<file path="config.mk">
export PLATFORM = ihp-sg13g2
export DESIGN_NAME = mem_arbiter
export DESIGN_NICKNAME = d
export VERILOG_FILES = /design/src/rtl/mem_arb_pkg.sv /design/src/rtl/mem_arb_prio.sv /design/src/rtl/mem_arbiter.sv
export SDC_FILE = /design/constraint.sdc
export NUM_CORES = 1
export LEC_CHECK = 0
export BUFFER_PORTS_ARGS = -buffer_cell sg13g2_buf_2
export CAP_MARGIN = 20
export CORE_MARGIN = 24
export CORE_UTILIZATION = 49
export CTS_BUF_LIST = sg13g2_buf_8
export CTS_CLUSTER_SIZE = 6
export DETAILED_ROUTE_END_ITERATION = 8
export PLACE_DENSITY_LB_ADDON = 0.15
export SYNTH_ARGS = -nofsm -noshare
export SYNTH_HDL_FRONTEND = slang
export SYNTH_HIERARCHICAL = 1
export SYNTH_SLANG_ARGS = --single-unit
</file>
<file path="constraint.sdc">
create_clock -name clk -period 2.1 [get_ports clk]
set_input_delay 0.63 -clock clk [delete_from_list [all_inputs] [get_ports clk]]
set_output_delay 0.63 -clock clk [all_outputs]
set_load 0.01 [all_outputs]
</file>
<file path="src/rtl/mem_arb_pkg.sv">
// rtl/mem_arb_pkg.sv - shared encodings and widths for the memory arbiter
//
// Purpose : FSM state encoding, owner encoding, line and line-address widths
//           used by mem_arbiter and mem_arb_prio.
// Ports   : none (package).

package mem_arb_pkg;

    localparam int LINE_BITS      = 128;
    localparam int LINE_ADDR_BITS = 16;

    typedef enum logic [1:0] {
        ST_IDLE  = 2'd0,
        ST_ISSUE = 2'd1,
        ST_WAIT  = 2'd2,
        ST_RESP  = 2'd3
    } state_t;

    typedef enum logic [1:0] {
        OWN_WB  = 2'd0,
        OWN_DC  = 2'd1,
        OWN_PTW = 2'd2,
        OWN_IC  = 2'd3
    } owner_t;

endpackage

</file>
<file path="src/rtl/mem_arb_prio.sv">
// rtl/mem_arb_prio.sv - fixed-priority winner pick with IC starvation override
//
// Purpose : Combinational winner select (WB > DC > PTW > IC) plus a counter of
//           non-IC grants made while the IC is waiting; once the counter hits
//           STARVE_LIMIT the IC wins the next arbitration.
// Ports   : clk, rst      - clock, async active-low reset
//           grant         - arbitration is being committed this cycle
//           wb_req/dc_req/ptw_req/ic_req - requester levels
//           any_req       - at least one request is pending
//           winner        - selected owner for this cycle

module mem_arb_prio
    import mem_arb_pkg::*;
#(
    parameter int STARVE_LIMIT = 4
) (
    input  logic   clk,
    input  logic   rst,
    input  logic   grant,
    input  logic   wb_req,
    input  logic   dc_req,
    input  logic   ptw_req,
    input  logic   ic_req,
    output logic   any_req,
    output owner_t winner
);

    localparam int CW = (STARVE_LIMIT < 1) ? 1 : $clog2(STARVE_LIMIT + 1);

    logic [CW-1:0] starve_cnt;
    logic          starved;

    assign starved = ic_req && (starve_cnt == CW'(STARVE_LIMIT));

    always_comb begin
        any_req = wb_req | dc_req | ptw_req | ic_req;
        winner  = OWN_IC;
        if (starved)      winner = OWN_IC;
        else if (wb_req)  winner = OWN_WB;
        else if (dc_req)  winner = OWN_DC;
        else if (ptw_req) winner = OWN_PTW;
        else              winner = OWN_IC;
    end

    // Counter saturates at the limit; it only matters while the IC keeps asking.
    always_ff @(posedge clk or negedge rst) begin
        if (!rst) begin
            starve_cnt <= '0;
        end else if (!ic_req) begin
            starve_cnt <= '0;
        end else if (grant) begin
            if (winner == OWN_IC)
                starve_cnt <= '0;
            else if (starve_cnt != CW'(STARVE_LIMIT))
                starve_cnt <= starve_cnt + CW'(1);
        end
    end

endmodule

</file>
<file path="src/rtl/mem_arbiter.sv">
// rtl/mem_arbiter.sv - four-requester arbiter in front of a line-wide backing memory
//
// Purpose : Serialises IC fetch, D-cache fill, D-cache write-back and PTW word
//           reads onto one backing-memory port, one transaction at a time.
// Ports   : clk, rst                         - clock, async active-low reset
//           Ic_mem_*  / F_mem_*              - IC line read
//           Dc_mem_*  / MEM_*                - D-cache line fill
//           Dc_wb_*                          - D-cache line write-back
//           Ptw_mem_*                        - PTW word read (byte address)
//           Arb_*                            - backing-memory request/response

module mem_arbiter
    import mem_arb_pkg::*;
#(
    parameter int XLEN         = 32,
    parameter int PC_BITS      = 20,
    parameter int STARVE_LIMIT = 4
) (
    input  logic                 clk,
    input  logic                 rst,
    input  logic                 Ic_mem_req,
    input  logic [PC_BITS-5:0]   Ic_mem_addr,
    output logic [LINE_BITS-1:0] F_mem_inst,
    output logic                 F_mem_valid,
    input  logic                 Dc_mem_req,
    input  logic [PC_BITS-5:0]   Dc_mem_addr,
    output logic [LINE_BITS-1:0] MEM_data_line,
    output logic                 MEM_mem_valid,
    input  logic                 Dc_wb_we,
    input  logic [PC_BITS-5:0]   Dc_wb_addr,
    input  logic [LINE_BITS-1:0] Dc_wb_wline,
    output logic                 Dc_wb_done,
    input  logic                 Ptw_mem_req,
    input  logic [PC_BITS-1:0]   Ptw_mem_addr,
    output logic [XLEN-1:0]      Ptw_mem_rdata,
    output logic                 Ptw_mem_valid,
    output logic                 Arb_req,
    output logic                 Arb_we,
    output logic [PC_BITS-5:0]   Arb_addr,
    output logic [LINE_BITS-1:0] Arb_wline,
    input  logic [LINE_BITS-1:0] Arb_rline,
    input  logic                 Arb_valid
);

    localparam int WORDS     = LINE_BITS / XLEN;
    localparam int WI_BITS   = (WORDS < 2) ? 1 : $clog2(WORDS);
    localparam int BYTE_BITS = $clog2(XLEN / 8);

    state_t                state, state_next;
    owner_t                owner, winner;
    logic                  any_req;
    logic                  grant;
    logic                  accept;
    logic [WI_BITS-1:0]    ptw_word;
    logic [LINE_BITS-1:0]  resp_line;
    logic                  unused_ptw_lsb;

    // Byte offset inside the PTW word has no meaning at line granularity.
    assign unused_ptw_lsb = ^Ptw_mem_addr[BYTE_BITS-1:0];

    assign grant  = (state == ST_IDLE) && any_req;
    // Responses are only meaningful while a grant is outstanding; anything
    // else (stale data after reset, spurious pulses) is dropped.
    assign accept = ((state == ST_ISSUE) || (state == ST_WAIT)) && Arb_valid;

    mem_arb_prio #(
        .STARVE_LIMIT (STARVE_LIMIT)
    ) u_prio (
        .clk     (clk),
        .rst     (rst),
        .grant   (grant),
        .wb_req  (Dc_wb_we),
        .dc_req  (Dc_mem_req),
        .ptw_req (Ptw_mem_req),
        .ic_req  (Ic_mem_req),
        .any_req (any_req),
        .winner  (winner)
    );

    always_ff @(posedge clk or negedge rst) begin
        if (!rst) state <= ST_IDLE;
        else      state <= state_next;
    end

    always_comb begin
        state_next    = state;
        Arb_req       = 1'b0;
        F_mem_valid   = 1'b0;
        MEM_mem_valid = 1'b0;
        Dc_wb_done    = 1'b0;
        Ptw_mem_valid = 1'b0;
        case (state)
            ST_IDLE:  if (any_req) state_next = ST_ISSUE;
            ST_ISSUE: begin
                Arb_req    = 1'b1;
                state_next = Arb_valid ? ST_RESP : ST_WAIT;
            end
            ST_WAIT:  if (Arb_valid) state_next = ST_RESP;
            ST_RESP: begin
                state_next = ST_IDLE;
                case (owner)
                    OWN_WB:  Dc_wb_done    = 1'b1;
                    OWN_DC:  MEM_mem_valid = 1'b1;
                    OWN_PTW: Ptw_mem_valid = 1'b1;
                    OWN_IC:  F_mem_valid   = 1'b1;
                    default: ;
                endcase
            end
            default:  state_next = ST_IDLE;
        endcase
    end

    always_ff @(posedge clk or negedge rst) begin
        if (!rst) begin
            owner         <= OWN_WB;
            Arb_we        <= 1'b0;
            Arb_addr      <= '0;
            Arb_wline     <= '0;
            ptw_word      <= '0;
            resp_line     <= '0;
            Ptw_mem_rdata <= '0;
        end else begin
            if (grant) begin
                owner     <= winner;
                Arb_we    <= (winner == OWN_WB);
                Arb_wline <= (winner == OWN_WB) ? Dc_wb_wline : '0;
                ptw_word  <= Ptw_mem_addr[BYTE_BITS +: WI_BITS];
                case (winner)
                    OWN_WB:  Arb_addr <= Dc_wb_addr;
                    OWN_DC:  Arb_addr <= Dc_mem_addr;
                    OWN_PTW: Arb_addr <= Ptw_mem_addr[PC_BITS-1:4];
                    default: Arb_addr <= Ic_mem_addr;
                endcase
            end
            if (accept) begin
                resp_line <= Arb_rline;
                if (owner == OWN_PTW)
                    Ptw_mem_rdata <= Arb_rline[int'(ptw_word) * XLEN +: XLEN];
            end
        end
    end

    assign F_mem_inst    = resp_line;
    assign MEM_data_line = resp_line;

endmodule

</file>
Yosys cells after proc, flatten, opt, wreduce, memory -nomap -nowiden --
Cells that the tools add are included.
Storage, ports and cells: register bits 314, bits in latches 0, RAM bits 0, bits in read-only memories 0, bits of input ports 331, output and inout port bits 438, logic and storage cells 62, memories 0
Cells by class: $add $sub $neg 1, multipliers 0, divide/modulo/power cells 0, order comparisons 0, equality and inequality tests 15, shift-type cells 1, mux-type cells 23, bitwise gates (word level) 3, reductions and logical operators 10
Operators with widths (count):
- 128-bit 2-to-1 mux | 1
- 128-bit by 8-bit indexed part select with 32-bit output | 1
- 16-bit one-hot mux with 3 select lines | 1
- 2-bit equality test (second input constant) | 6
- 3-bit 2-to-1 mux | 4
- 1-bit 2-to-1 mux | 11
- 2-bit 2-to-1 mux | 5
- 2-bit one-hot mux with 4 select lines | 1
- 2-bit by 1-bit equality test with 1-bit output (second input constant) | 3
- 2-bit logical NOT | 3
- 2-bit AND reduction | 3
- 2-bit != test (second input constant) | 2
- 3-bit by 1-bit adder with 3-bit output (second input constant) | 1
- 3-bit equality test (second input constant) | 1
- 1-bit logical AND | 3
- 3-bit by 1-bit != test with 1-bit output (second input constant) | 1
- 3-bit != test (second input constant) | 1
- 1-bit OR | 3
- 2-bit by 1-bit != test with 1-bit output (second input constant) | 1
- 1-bit logical OR | 1

Logic depth before layout (Yosys ltp) --
Gate-level depths: netlist of the first run.
word-level depth 8, depth in mapped cells 10, mapped depth without buffers 7

Hierarchy --
Netlist of the first run, hierarchy kept.
By module, submodules not included:
- mem_arbiter | times used 1, cells each 1146, area each 26145.5 sq um, seq. area each 15235.5 sq um
- mem_arb_prio | times used 1, cells each 30, area each 395.5 sq um, seq. area each 147.0 sq um

Worst setup path after synthesis of the first run --
No wires, ideal clock.
path type input-to-reg, start in Ic_mem_req, end reg Arb_addr[10], setup time 122 ps, data arrival time 1582 ps, data required time 1978 ps, setup slack 396 ps, stages 7, path buffers 2, cells stage by stage nand2_1 or2_1 o21ai_1 buf_4 buf_2 mux4_1 mux2_1
Between the ends: longest elaborated chain between the ends 4, elaborated cells on any way between the ends 8, classes of those cells eq/ne (2); mux (2); bitwise (1); reduce/logical (3)
RTL lines:
- start, declared | RTL line mem_arbiter.sv:21 | input logic Ic_mem_req,
- 1-bit logical AND (*) | RTL line mem_arb_prio.sv:33 | assign starved = ic_req && (starve_cnt == CW'(STARVE_LIMIT));
- 2-bit 2-to-1 mux (*) | RTL line mem_arb_prio.sv:38 | if (starved) winner = OWN_IC;
- net winner[0] | RTL line mem_arbiter.sv:50 | owner_t owner, winner;
- 2-bit equality test (tied with other cells) | RTL line mem_arbiter.sv:128 | case (winner)
- 16-bit one-hot mux with 3 select lines (*) | RTL line mem_arbiter.sv:128
- end signal, assigned | RTL line mem_arbiter.sv:129 | OWN_WB: Arb_addr <= Dc_wb_addr;
- end signal, assigned | RTL line mem_arbiter.sv:130 | OWN_DC: Arb_addr <= Dc_mem_addr;
- end signal, assigned | RTL line mem_arbiter.sv:131 | OWN_PTW: Arb_addr <= Ptw_mem_addr[PC_BITS-1:4];
- end, declared | RTL line mem_arbiter.sv:39 | output logic [PC_BITS-5:0] Arb_addr,
The timed path passes the listed nets; every way through them passes the cells marked *. A chain may end at the register's enable or synchronous reset.

Worst setup path in the final report of the first run --
start in Dc_mem_req, end reg Arb_wline[43]
Between the ends: elaborated cells on any way between the ends 9, classes of those cells mux (4); bitwise (3); reduce/logical (2)
RTL lines:
- start, declared | RTL line mem_arbiter.sv:25 | input logic Dc_mem_req,
- 1-bit OR (3 in a row) | RTL line mem_arb_prio.sv:36 | any_req = wb_req | dc_req | ptw_req | ic_req;
- net any_req | RTL line mem_arbiter.sv:51 | logic any_req;
- 1-bit logical AND | RTL line mem_arbiter.sv:61 | assign grant = (state == ST_IDLE) && any_req;
- end signal, assigned | RTL line mem_arbiter.sv:126 | Arb_wline <= (winner == OWN_WB) ? Dc_wb_wline : '0;
- end, declared | RTL line mem_arbiter.sv:40 | output logic [LINE_BITS-1:0] Arb_wline,
The timed path passes the listed nets, and every way through them passes these cells.

==> results of run 1 <==
## registers in the layout (all words and copies together), names as in the netlist
name and count:
Arb_wline 128, owner 2, F_mem_inst 128, u_prio/starve_cnt 3, Ptw_mem_rdata 32, Arb_we 1
Arb_addr 16, state 2, ptw_word 2
## kinds of logic (layout without fill, tap and decap cells)
logic type	after synthesis	count (layout)	synth area share, %
buffers and inverters	337	1139	10.9
AOI/OAI and AO/OA	266	266	10.9
xor gates and xnor gates	1	1	0.0547
and+or+nand+nor	30	30	1.07
muxes	228	228	19.2
DFF	314	314	58.0
## final cells by class
cell class,instances,area (µm²),area share [%]
sequential,314,15400,45.0
timing repair buffer,941,8280,24.2
clock buffer,65,1530,4.48
multi-input combinational,525,8280,24.2
inverter,132,720,2.11
clock inverter,1,10.9,0.0318
## power breakdown
group,switching [µW],internal [µW]
Combinational,4270,4770
Sequential,1210,11700
Clock,1580,2270
Total,7060,18800
## worst max-delay path: stages
cell and delay (ps):
buf_2 70, or3_1 180, nand2b_1 250, buf_1 210
buf_1 170, buf_1 170, a21oi_1 130, a21o_1 110
## layer usage
metal / global-route usage [%] / share of wire [%] / up-vias
Metal2: 28.9 / 49 / 5545
Metal4: 0 / 1.3 / 0
Metal5: 0 / 0 / -
Metal1: - / - / 5820
Metal3: 22.3 / 50 / 147
## stage by stage
stage / power [µW] / utilization [%]
finish: 25800 / 64.9
global route: 26900 / 64.9
CTS: 25900 / 64.9
detailed placement: 22100 / 62.0
global placement: 21900 / 62.0
floorplan: 18300 / -
## worst min-delay path by stage
stage / to / depth (start not counted) / slack [ps]
floorplan: u_prio/starve_cnt[1] / 2 / 290
global placement: Arb_we / 1 / 300
detailed placement: Arb_we / 1 / 310
CTS: Arb_we / 1 / 310
global route: Arb_we / 1 / 320
finish: Arb_we / 1 / 310
## layout by cell type, fill, tap and decap left out, types with 3 or more instances in the layout
cell type	Yosys	final
a21o_1	129	129
a21oi_1	130	130
buf_1	145	162
buf_2	35	776
buf_8	10	67
dfrbpq_1	314	314
inv_1	131	131
mux2_1	180	180
mux4_1	48	48
nand2_1	3	3
nor2_1	3	3
nor2b_1	6	6
o21ai_1	6	6
==> impl_metrics.sql, run 1 <==
INSERT INTO impl_metrics (metric_group, metric, value, unit) VALUES
('power_and_ir_drop', 'leakagePower', '1.43', 'µW'),
('cts', 'root_buffer', 'buf_8', ''),
('place', 'portBuffers', '766', ''),
('logic_synthesis', 'synth.cell_area', '26500', 'µm²'),
('place', 'placed_area', '32700', 'µm²'),
('timing', 'max_freq', '570', 'MHz'),
('logic_synthesis', 'synth.net_count', '1507', ''),
('grt', 'grt_max_degree', '9', ''),
('cts', 'clk_pin_slew_worst_paths', '30', 'ps'),
('cts', 'postCtsSetupBuffers', '0', ''),
('grt', 'grt_first_pass_wirelength', '109', 'mm'),
('cts', 'cts-resized-gates', '0', ''),
('timing', 'period_needed', '1750', 'ps'),
('run', 'max_cap_violations', '0', ''),
('final_layout', 'fin_area', '34200', 'µm²'),
('worst_setup_path', 'worst_r2r_startpoint', 'u_prio/starve_cnt[0]', ''),
('final_layout', 'fill_cells', '2482', ''),
('timing', 'setup_violations', '0', ''),
('worst_setup_path', 'crit_path_start', 'Dc_mem_req', ''),
('logic_synthesis', 'sequential_area_share_after_synthesis', '58.0', '%'),
('grt', 'antenna_found_initial', '0', ''),
('detailed_routing', 'antenna_violating_nets_post_route', '0', ''),
('place', 'gp_congestion', '0.657', ''),
('timing', 'final_ws_setup', '347', 'ps'),
('final_layout', 'num_antenna_cells', '0', ''),
('worst_setup_path', 'timing.critical_path.from_type', 'input pin', ''),
('detailed_routing', 'drt_first_pass_iters', '7', ''),
('detailed_routing', 'drt-wirelength-per-cell', '40.7', 'µm'),
('logic_synthesis', 'synth.area.top_cells', 'dfrbpq_1 58%, mux2_1 12%, mux4_1 6.9%', ''),
('detailed_routing', 'drc', '0', ''),
('logic_synthesis', 'synthFlopType', 'dfrbpq_1', ''),
('die', 'taps', '0', ''),
('worst_setup_path', 'worstReg2RegEnd', 'Arb_wline[43]', ''),
('outcome', 'status', 'finished clean', ''),
('die', 'floorplan.die_area', '78800', 'µm²'),
('timing', 'timing.max_slew.rel_slack', '82.5', '%'),
('grt', 'grt_usage', '12.7', '%'),
('cts', 'clk_latency', '300', 'ps'),
('grt', 'first_global_vias', '12562', ''),
('timing', 'final-max-slew-violation-count', '0', ''),
('logic_synthesis', 'synth_largest_type_area_fraction', '58.0', '%'),
('worst_setup_path', 'critPathCaptureType', 'flop', ''),
('detailed_routing', 'detail_route.iter0.violations', '522', ''),
('grt', 'globalRoute.totalOverflow', '0', ''),
('cts', 'cts_hold_buf', '0', ''),
('die', 'die-height', '281', 'µm'),
('detailed_routing', 'route.metal4.wl', '1.05', 'mm'),
('timing', 'worst_hold_check_slack', '309', 'ps'),
('die', 'io_pins', '769', ''),
('logic_synthesis', 'synth_seq_cells', '314', ''),
('cts', 'clock_tree_from_tritoncts', 'done', ''),
('worst_hold_path', 'hold_path_class', 'flop to flop', ''),
('detailed_routing', 'detail_route.vias_per_cell', '5.82', ''),
('die', 'core_area', '52700', 'µm²'),
('worst_setup_path', 'worstSetupEndpoint', 'Arb_wline[43]', ''),
('place', 'dp.cells', '1912', ''),
('logic_synthesis', 'synth.largest_area_cell', 'dfrbpq_1', ''),
('die', 'placementRows', '60', ''),
('cts', 'cts-buffers-inserted', '62', ''),
('worst_setup_path', 'cp_data_required_time', '2270', 'ps'),
('die', 'initial_utilization', '50.4', '%'),
('timing', 'max_clock_skew', '11.4', 'ps'),
('final_layout', 'drive_gt1_share', '42.9', '%'),
('place', 'dp.final_hpwl', '69.1', 'mm'),
('detailed_routing', 'metal3RoutedLength', '40.0', 'mm'),
('timing', 'setup_repair_after_global_routing_missed_its_margin', 'no', ''),
('worst_setup_path', 'timing.critical_path.arrival', '1930', 'ps'),
('worst_setup_path', 'regToRegSetupSlack', '490', 'ps'),
('final_layout', 'fin_nets', '2307', ''),
('worst_hold_path', 'min_from', 'Arb_we', ''),
('logic_synthesis', 'post_synth.cell_area_avg', '22.6', 'µm²');
Power figures use the tool's default switching activity.
==> run 2: changes to the inputs <==
ABC_AREA = 1   (was unset)
CORE_UTILIZATION = 45   (was 49)
clock period = 1.6 ns   (was 2.1 ns; I/O delays follow)
==> run 2 against run 1 <==
Net effect: wire length is 7.8% higher; setup slack lost 190 ps; flip-flop and latch count stayed put.
==> impl_metrics.sql, run 2 <==
INSERT INTO impl_metrics (metric_group, metric, value, unit) VALUES
('outcome', 'status', 'finished clean', ''),
('cts', 'root_buffer', 'buf_8', ''),
('logic_synthesis', 'synth_seq_cells', '314', ''),
('logic_synthesis', 'synth_cell_type_count', '25', ''),
('detailed_routing', 'antenna_violating_nets_post_route', '0', ''),
('timing', 'setup_repair_after_global_routing_missed_its_margin', 'no', ''),
('timing', 'max_freq', '691', 'MHz'),
('worst_setup_path', 'critPathCaptureType', 'output port', ''),
('power_and_ir_drop', 'power_frac_clock', '15.3', '%'),
('die', 'core_area', '61600', 'µm²'),
('power_and_ir_drop', 'fraction_of_power_spent_switching_nets', '30.9', '%'),
('final_layout', 'area_delta_synth_final', '27.7', '%'),
('logic_synthesis', 'yosys_warnings', '4', ''),
('grt', 'first_global_vias', '15291', ''),
('final_layout', 'mostFrequentLayoutCell', 'buf_2', ''),
('cts', 'cts.sinks', '314', ''),
('cts', 'clockBufferDepth', '3', ''),
('final_layout', 'fill_cells', '3477', ''),
('power_and_ir_drop', 'p_int', '23100', 'µW'),
('detailed_routing', 'routed_wirelength', '86.8', 'mm'),
('worst_setup_path', 'cp_cell_sequence', 'inv_2, nor2_1, inv_2, nor2_1, buf_2', ''),
('power_and_ir_drop', 'totalPowerFinal', '33400', 'µW'),
('detailed_routing', 'drt-wirelength-per-cell', '31.6', 'µm'),
('timing', 'fanout_violations', '0', ''),
('grt', 'globalRoute.totalOverflow', '0', ''),
('grt', 'grt_usage', '12.2', '%'),
('logic_synthesis', 'gate_count_after_technology_mapping', '1905', ''),
('final_layout', 'fin_nets', '3073', ''),
('timing', 'max_clock_skew', '9.30', 'ps'),
('logic_synthesis', 'post-synth-top-count-cell', 'nand2_1', ''),
('final_layout', 'num_antenna_cells', '0', ''),
('logic_synthesis', 'post_synth.cell_area_avg', '14.8', 'µm²'),
('logic_synthesis', 'synth.net_count', '2236', ''),
('worst_setup_path', 'path_max_fanout', '4', ''),
('place', 'placed_area', '34600', 'µm²'),
('timing', 'setup_violations', '0', ''),
('timing', 'final-max-slew-violation-count', '0', ''),
('grt', 'antenna_found_initial', '0', ''),
('run', 'max_cap_violations', '0', ''),
('final_layout', 'fin_area', '36100', 'µm²'),
('timing', 'setup-tns-final', '0', 'ps'),
('cts', 'clock_tree_from_tritoncts', 'done', ''),
('final_layout', 'sequential_cell_area_in_the_final_layout', '15400', 'µm²'),
('cts', 'clk_latency', '300', 'ps'),
('grt', 'grt_max_degree', '9', ''),
('power_and_ir_drop', 'ir_worst_vdd', '38.0', 'mV'),
('detailed_routing', 'drc', '0', ''),
('logic_synthesis', 'synth.largest_area_cell', 'dfrbpq_1', ''),
('worst_setup_path', 'crit_path_start', 'owner[1]', ''),
('detailed_routing', 'detail_route.vias_per_cell', '5.26', ''),
('grt', 'grt_first_pass_wirelength', '122', 'mm'),
('die', 'die-height', '299', 'µm'),
('worst_hold_path', 'hold_path_class', 'flop to flop', ''),
('timing', 'worst_hold_check_slack', '287', 'ps'),
('worst_setup_path', 'critical_path.n_buffers_inverters', '3', ''),
('cts', 'postCtsSetupBuffers', '0', ''),
('detailed_routing', 'detail_route.iter0.violations', '698', ''),
('power_and_ir_drop', 'switchingPower', '10300', 'µW'),
('worst_setup_path', 'cp_data_required_time', '1120', 'ps'),
('timing', 'hold_viol_final', '0', ''),
('die', 'taps', '0', ''),
('logic_synthesis', 'synth_top_cells_by_count', '507 x nand2_1, 314 x dfrbpq_1, 281 x inv_1, 276 x o21ai_1, 214 x nor2_1', ''),
('power_and_ir_drop', 'power_share_of_the_combinational_group', '33.9', '%'),
('power_and_ir_drop', 'pwr_density_cell', '924', 'nW/µm²'),
('cts', 'clk_pin_slew_worst_paths', '30', 'ps'),
('worst_setup_path', 'path_class', 'flop to output port', ''),
('final_layout', 'layout_common_cells', '824 x buf_2, 507 x nand2_1, 314 x dfrbpq_1, 281 x inv_1, 276 x o21ai_1', ''),
('timing', 'final_min_period_over_clock_period', '90.4', '%'),
('power_and_ir_drop', 'leakagePower', '1.80', 'µW'),
('worst_setup_path', 'timing.critical_path.arrival', '970', 'ps'),
('cts', 'cts-resized-gates', '0', ''),
('detailed_routing', 'number_of_vias_in_the_routed_layout', '14444', ''),
('place', 'portBuffers', '766', ''),
('worst_hold_path', 'min_from', 'Arb_wline[43]', ''),
('timing', 'timing.max_slew.rel_slack', '83.7', '%'),
('final_layout', 'multiInputGateArea', '8520', 'µm²'),
('logic_synthesis', 'synth.area.top_cells', 'dfrbpq_1 54%, nand2_1 13%, o21ai_1 8.9%', ''),
('worst_setup_path', 'critPathTopFamily', 'buffers and inverters', ''),
('logic_synthesis', 'synth.cell_area', '28300', 'µm²'),
('cts', 'maximum_level_of_the_cts_h_tree', '3', ''),
('place', 'dp.final_hpwl', '74.4', 'mm'),
('final_layout', 'drive_gt1_share', '34.1', '%'),
('die', 'floorplan.die_area', '89200', 'µm²'),
('die', 'initial_utilization', '45.9', '%'),
('worst_setup_path', 'worst_r2r_startpoint', 'u_prio/starve_cnt[1]', ''),
('cts', 'cts_hold_buf', '0', ''),
('place', 'gp_congestion', '0.672', ''),
('worst_setup_path', 'timing.critical_path.slowest_cell_delay', '220', 'ps'),
('die', 'io_pins', '769', ''),
('timing', 'period_needed', '1450', 'ps'),
('logic_synthesis', 'synth_largest_type_area_fraction', '54.4', '%'),
('detailed_routing', 'drt_first_pass_iters', '5', ''),
('worst_setup_path', 'timing.critical_path.from_type', 'flop', ''),
('logic_synthesis', 'sequential_area_share_after_synthesis', '54.4', '%'),
('cts', 'cts-buffers-inserted', '62', ''),
('die', 'die_w', '299', 'µm'),
('power_and_ir_drop', 'power_frac_seq', '50.8', '%'),
('worst_setup_path', 'cpMaxStageDelayCell', 'dfrbpq_1', ''),
('die', 'placementRows', '65', ''),
('logic_synthesis', 'synthFlopType', 'dfrbpq_1', ''),
('timing', 'timing_worst_slew_pin_value', '409', 'ps');
[run 2: worst paths after layout]
check | to | slack, ps | cells after the start
max | Ptw_mem_valid | 150 | 5
min | Arb_wline[43] | 290 | 2
max reg2reg | Arb_wline[16] | 230 | 11
min reg2reg | Arb_wline[43] | 290 | 2
max in group asynchronous | F_mem_inst[96] | 500 | 5
min in group asynchronous | F_mem_inst[83] | 480 | 1
[run 2: logic make-up after synthesis]
logic type / share of synthesized area (%)
simple gates: 20.8
buf+inv: 15.5
flops: 54.4
compound gates: 9.02
xor+xnor: 0.205
mux: 0.0641
[run 2: power by group through the flow]
stage / Combinational, µW / Clock [µW] / Sequential, µW
floorplan: 6400 / 0 / 17000
global placement: 11100 / 0 / 17000
detailed placement: 11400 / 0 / 17000
CTS: 11400 / 5150 / 17000
global route: 12400 / 5470 / 17300
finish: 11300 / 5120 / 16900
[run 2: through the flow]
stage | cells | worst slack (ps) | utilization, %
floorplan | 1905 | 225 | -
global placement | 2677 | -4.42 | 56.1
detailed placement | 2678 | -67.8 | 56.2
CTS | 2744 | 125 | 58.7
global route | 2744 | 38.2 | 58.7
finish | 2744 | 153 | 58.7
[run 2: worst min-delay path, delay by kind of cell (launching register included)]
| family | cells | cell delay [ps] |
|---|---|---|
| and+or+nand+nor | 1 | 40 |
| AOI/OAI and AO/OA | 1 | 40 |
| DFF | 1 | 180 |
[run 2: cell type report]
type                       count  area share [%]
sequential                   314            42.6
timing repair buffer        1003            25.2
multi-input combinational   1075            23.6
inverter                     286            4.38
clock buffer                  65            4.25
clock inverter                 1          0.0301
[run 2: layer usage]
layer / part of all wire (%) / GRT usage, % / wire, µm
Metal2: 48 / 27.1 / 42100
Metal3: 50 / 22.2 / 43400
Metal4: 1.5 / 0.0718 / 1340
Metal5: 0 / 0 / 0
==> run 3: changes to the inputs <==
REMOVE_ABC_BUFFERS = 1   (was unset)
==> run 3 against run 2 <==
Net effect: wire length shrank 3.6%; critical endpoint is now F_mem_valid; worst hold slack worse by 0.68 ps; largest power group unchanged; largest cell class unchanged; via count is essentially flat.
==> impl_metrics.sql, run 3 (synthesis gave the netlist of run 2 again) <==
INSERT INTO impl_metrics (metric_group, metric, value, unit) VALUES
('worst_setup_path', 'critPathCaptureType', 'output port', ''),
('final_layout', 'num_antenna_cells', '0', ''),
('cts', 'cts-buffers-inserted', '62', ''),
('detailed_routing', 'metal3RoutedLength', '42.4', 'mm'),
('final_layout', 'post-route-util', '58.9', '%'),
('grt', 'grt_usage', '11.9', '%'),
('final_layout', 'layout_common_cells', '815 x buf_2, 507 x nand2_1, 314 x dfrbpq_1, 281 x inv_1, 276 x o21ai_1', ''),
('detailed_routing', 'detail_route.vias_per_cell', '5.25', ''),
('place', 'gp_congestion', '0.656', ''),
('place', 'dp.cells', '2684', ''),
('detailed_routing', 'wirelength_metal2', '39.6', 'mm'),
('cts', 'postCtsSetupBuffers', '0', ''),
('cts', 'clock_tree_from_tritoncts', 'done', ''),
('power_and_ir_drop', 'p_int', '23200', 'µW'),
('die', 'io_pins', '769', ''),
('timing', 'final_min_period_over_clock_period', '91.4', '%'),
('detailed_routing', 'drt-wirelength-per-cell', '30.4', 'µm'),
('final_layout', 'fin_area', '36300', 'µm²'),
('worst_setup_path', 'cpMaxStageDelayCell', 'dfrbpq_1', ''),
('grt', 'grt_max_degree', '9', ''),
('die', 'taps', '0', ''),
('grt', 'antenna_found_initial', '0', ''),
('final_layout', 'drive_gt1_share', '34.1', '%'),
('die', 'placementRows', '65', ''),
('detailed_routing', 'routed_wirelength', '83.7', 'mm'),
('worst_setup_path', 'timing.critical_path.arrival', '980', 'ps'),
('timing', 'timing.max_slew.rel_slack', '90.1', '%'),
('worst_setup_path', 'path_max_fanout', '6', ''),
('final_layout', 'multiInputGateArea', '8520', 'µm²'),
('power_and_ir_drop', 'ir_worst_vdd', '34.4', 'mV'),
('final_layout', 'finalNonFillerCells', '2750', ''),
('detailed_routing', 'antenna_violating_nets_post_route', '0', ''),
('cts', 'cts_hold_buf', '0', ''),
('final_layout', 'fill_cells', '3431', ''),
('cts', 'clockBufferDepth', '3', ''),
('timing', 'setup-tns-final', '0', 'ps'),
('detailed_routing', 'top_layer', 'Metal5', ''),
('cts', 'cts.sinks', '314', ''),
('die', 'floorplan.die_area', '89200', 'µm²'),
('cts', 'cts-resized-gates', '0', ''),
('worst_setup_path', 'critPathTopFamily', 'simple AND/OR/NAND/NOR gates', ''),
('power_and_ir_drop', 'leakagePower', '1.81', 'µW'),
('die', 'core_area', '61600', 'µm²'),
('cts', 'root_buffer', 'buf_8', ''),
('outcome', 'status', 'finished clean', ''),
('worst_setup_path', 'cp_cell_sequence', 'nand2_1, nor3_1, buf_2', ''),
('cts', 'maximum_level_of_the_cts_h_tree', '3', ''),
('timing', 'max_freq', '684', 'MHz'),
('worst_setup_path', 'critical_path.n_buffers_inverters', '1', ''),
('grt', 'globalRoute.totalOverflow', '0', ''),
('power_and_ir_drop', 'fraction_of_power_spent_switching_nets', '30.4', '%'),
('die', 'initial_utilization', '45.9', '%'),
('die', 'die_w', '299', 'µm'),
('timing', 'max_clock_skew', '9.89', 'ps'),
('final_layout', 'area_delta_synth_final', '28.3', '%'),
('detailed_routing', 'detail_route.iter0.violations', '800', ''),
('worst_setup_path', 'regToRegSetupSlack', '300', 'ps'),
('final_layout', 'fin_nets', '3079', ''),
('timing', 'hold_viol_final', '0', ''),
('detailed_routing', 'route.metal4.wl', '1.74', 'mm'),
('place', 'placed_area', '34700', 'µm²'),
('timing', 'setup_violations', '0', ''),
('timing', 'timing_worst_slew_pin_value', '247', 'ps'),
('worst_setup_path', 'path_class', 'flop to output port', ''),
('final_layout', 'mostFrequentLayoutCell', 'buf_2', ''),
('power_and_ir_drop', 'power_share_of_the_combinational_group', '34.5', '%'),
('place', 'portBuffers', '766', ''),
('cts', 'clk_latency', '310', 'ps'),
('grt', 'grt_first_pass_wirelength', '118', 'mm'),
('die', 'die-height', '299', 'µm'),
('grt', 'first_global_vias', '15220', ''),
('power_and_ir_drop', 'power_frac_seq', '50.3', '%'),
('timing', 'final-max-slew-violation-count', '0', ''),
('detailed_routing', 'drt_first_pass_iters', '5', ''),
('run', 'max_cap_violations', '0', ''),
('timing', 'setup_repair_after_global_routing_missed_its_margin', 'no', ''),
('timing', 'fanout_violations', '0', ''),
('detailed_routing', 'number_of_vias_in_the_routed_layout', '14442', ''),
('power_and_ir_drop', 'power_frac_clock', '15.2', '%'),
('cts', 'clk_pin_slew_worst_paths', '30', 'ps'),
('timing', 'period_needed', '1460', 'ps'),
('place', 'dp.final_hpwl', '72.1', 'mm'),
('worst_setup_path', 'timing.critical_path.from_type', 'flop', ''),
('worst_setup_path', 'cp_data_required_time', '1120', 'ps'),
('final_layout', 'sequential_cell_area_in_the_final_layout', '15400', 'µm²'),
('power_and_ir_drop', 'pwr_density_cell', '918', 'nW/µm²'),
('worst_setup_path', 'timing.critical_path.slowest_cell_delay', '250', 'ps'),
('power_and_ir_drop', 'switchingPower', '10100', 'µW'),
('detailed_routing', 'drc', '0', ''),
('worst_hold_path', 'hold_path_class', 'flop to flop', '');
==> run 3: final cells by class <==
cell class / count / area share [%]
clock buffers: 65 / 4.23
clock inverters: 1 / 0.0300
inverters: 286 / 4.36
multi-input cells: 1075 / 23.5
flip-flops and latches: 314 / 42.4
repair buffers: 1009 / 25.5
==> run 3: final timing paths <==
| check | from | end | cells after the start |
|---|---|---|---|
| worst max-delay path | state[1] | F_mem_valid | 3 |
| worst min register to register | Arb_wline[38] | Arb_wline[38] | 2 |
| min in group asynchronous | rst | Arb_wline[32] | 1 |
| worst min-delay path | Arb_wline[38] | Arb_wline[38] | 2 |
| max in group asynchronous | rst | Arb_wline[64] | 5 |
| worst max register to register | state[0] | F_mem_inst[31] | 6 |
==> run 3: power by group through the flow <==
stage	clock network (µW)	registers [µW]	logic (µW)
2_1_floorplan	0	18200	3890
3_3_place_gp	0	16800	11300
3_5_place_dp	0	16800	11500
4_1_cts	5120	16800	11600
5_1_grt	5400	17100	12600
6_report	5070	16800	11500
==> run 3: per-stage QoR <==
stage                     setup slack (ps)  power (µW)  hold WS (ps)
after global placement                31.3       28100           278
after global routing                  7.02       35100           289
final                                  138       33300           286
after CTS                              103       33400           289
after floorplan                      -1330       22100           290
after detailed placement             -6.74       28400           280
==> run 3: routing by layer <==
metal,vias to the layer above,global-route usage [%]
Metal1,7602,-
Metal2,6605,26.0
Metal3,233,21.6
Metal4,2,0.0670
Metal5,-,0
==> run 3: tightest hold or removal path: cells and delay by family (launching register included) <==
kind | cells | cell delay (ps)
AND/OR/NAND/NOR | 1 | 40
flip-flops | 1 | 170
AO/OA/AOI/OAI | 1 | 40
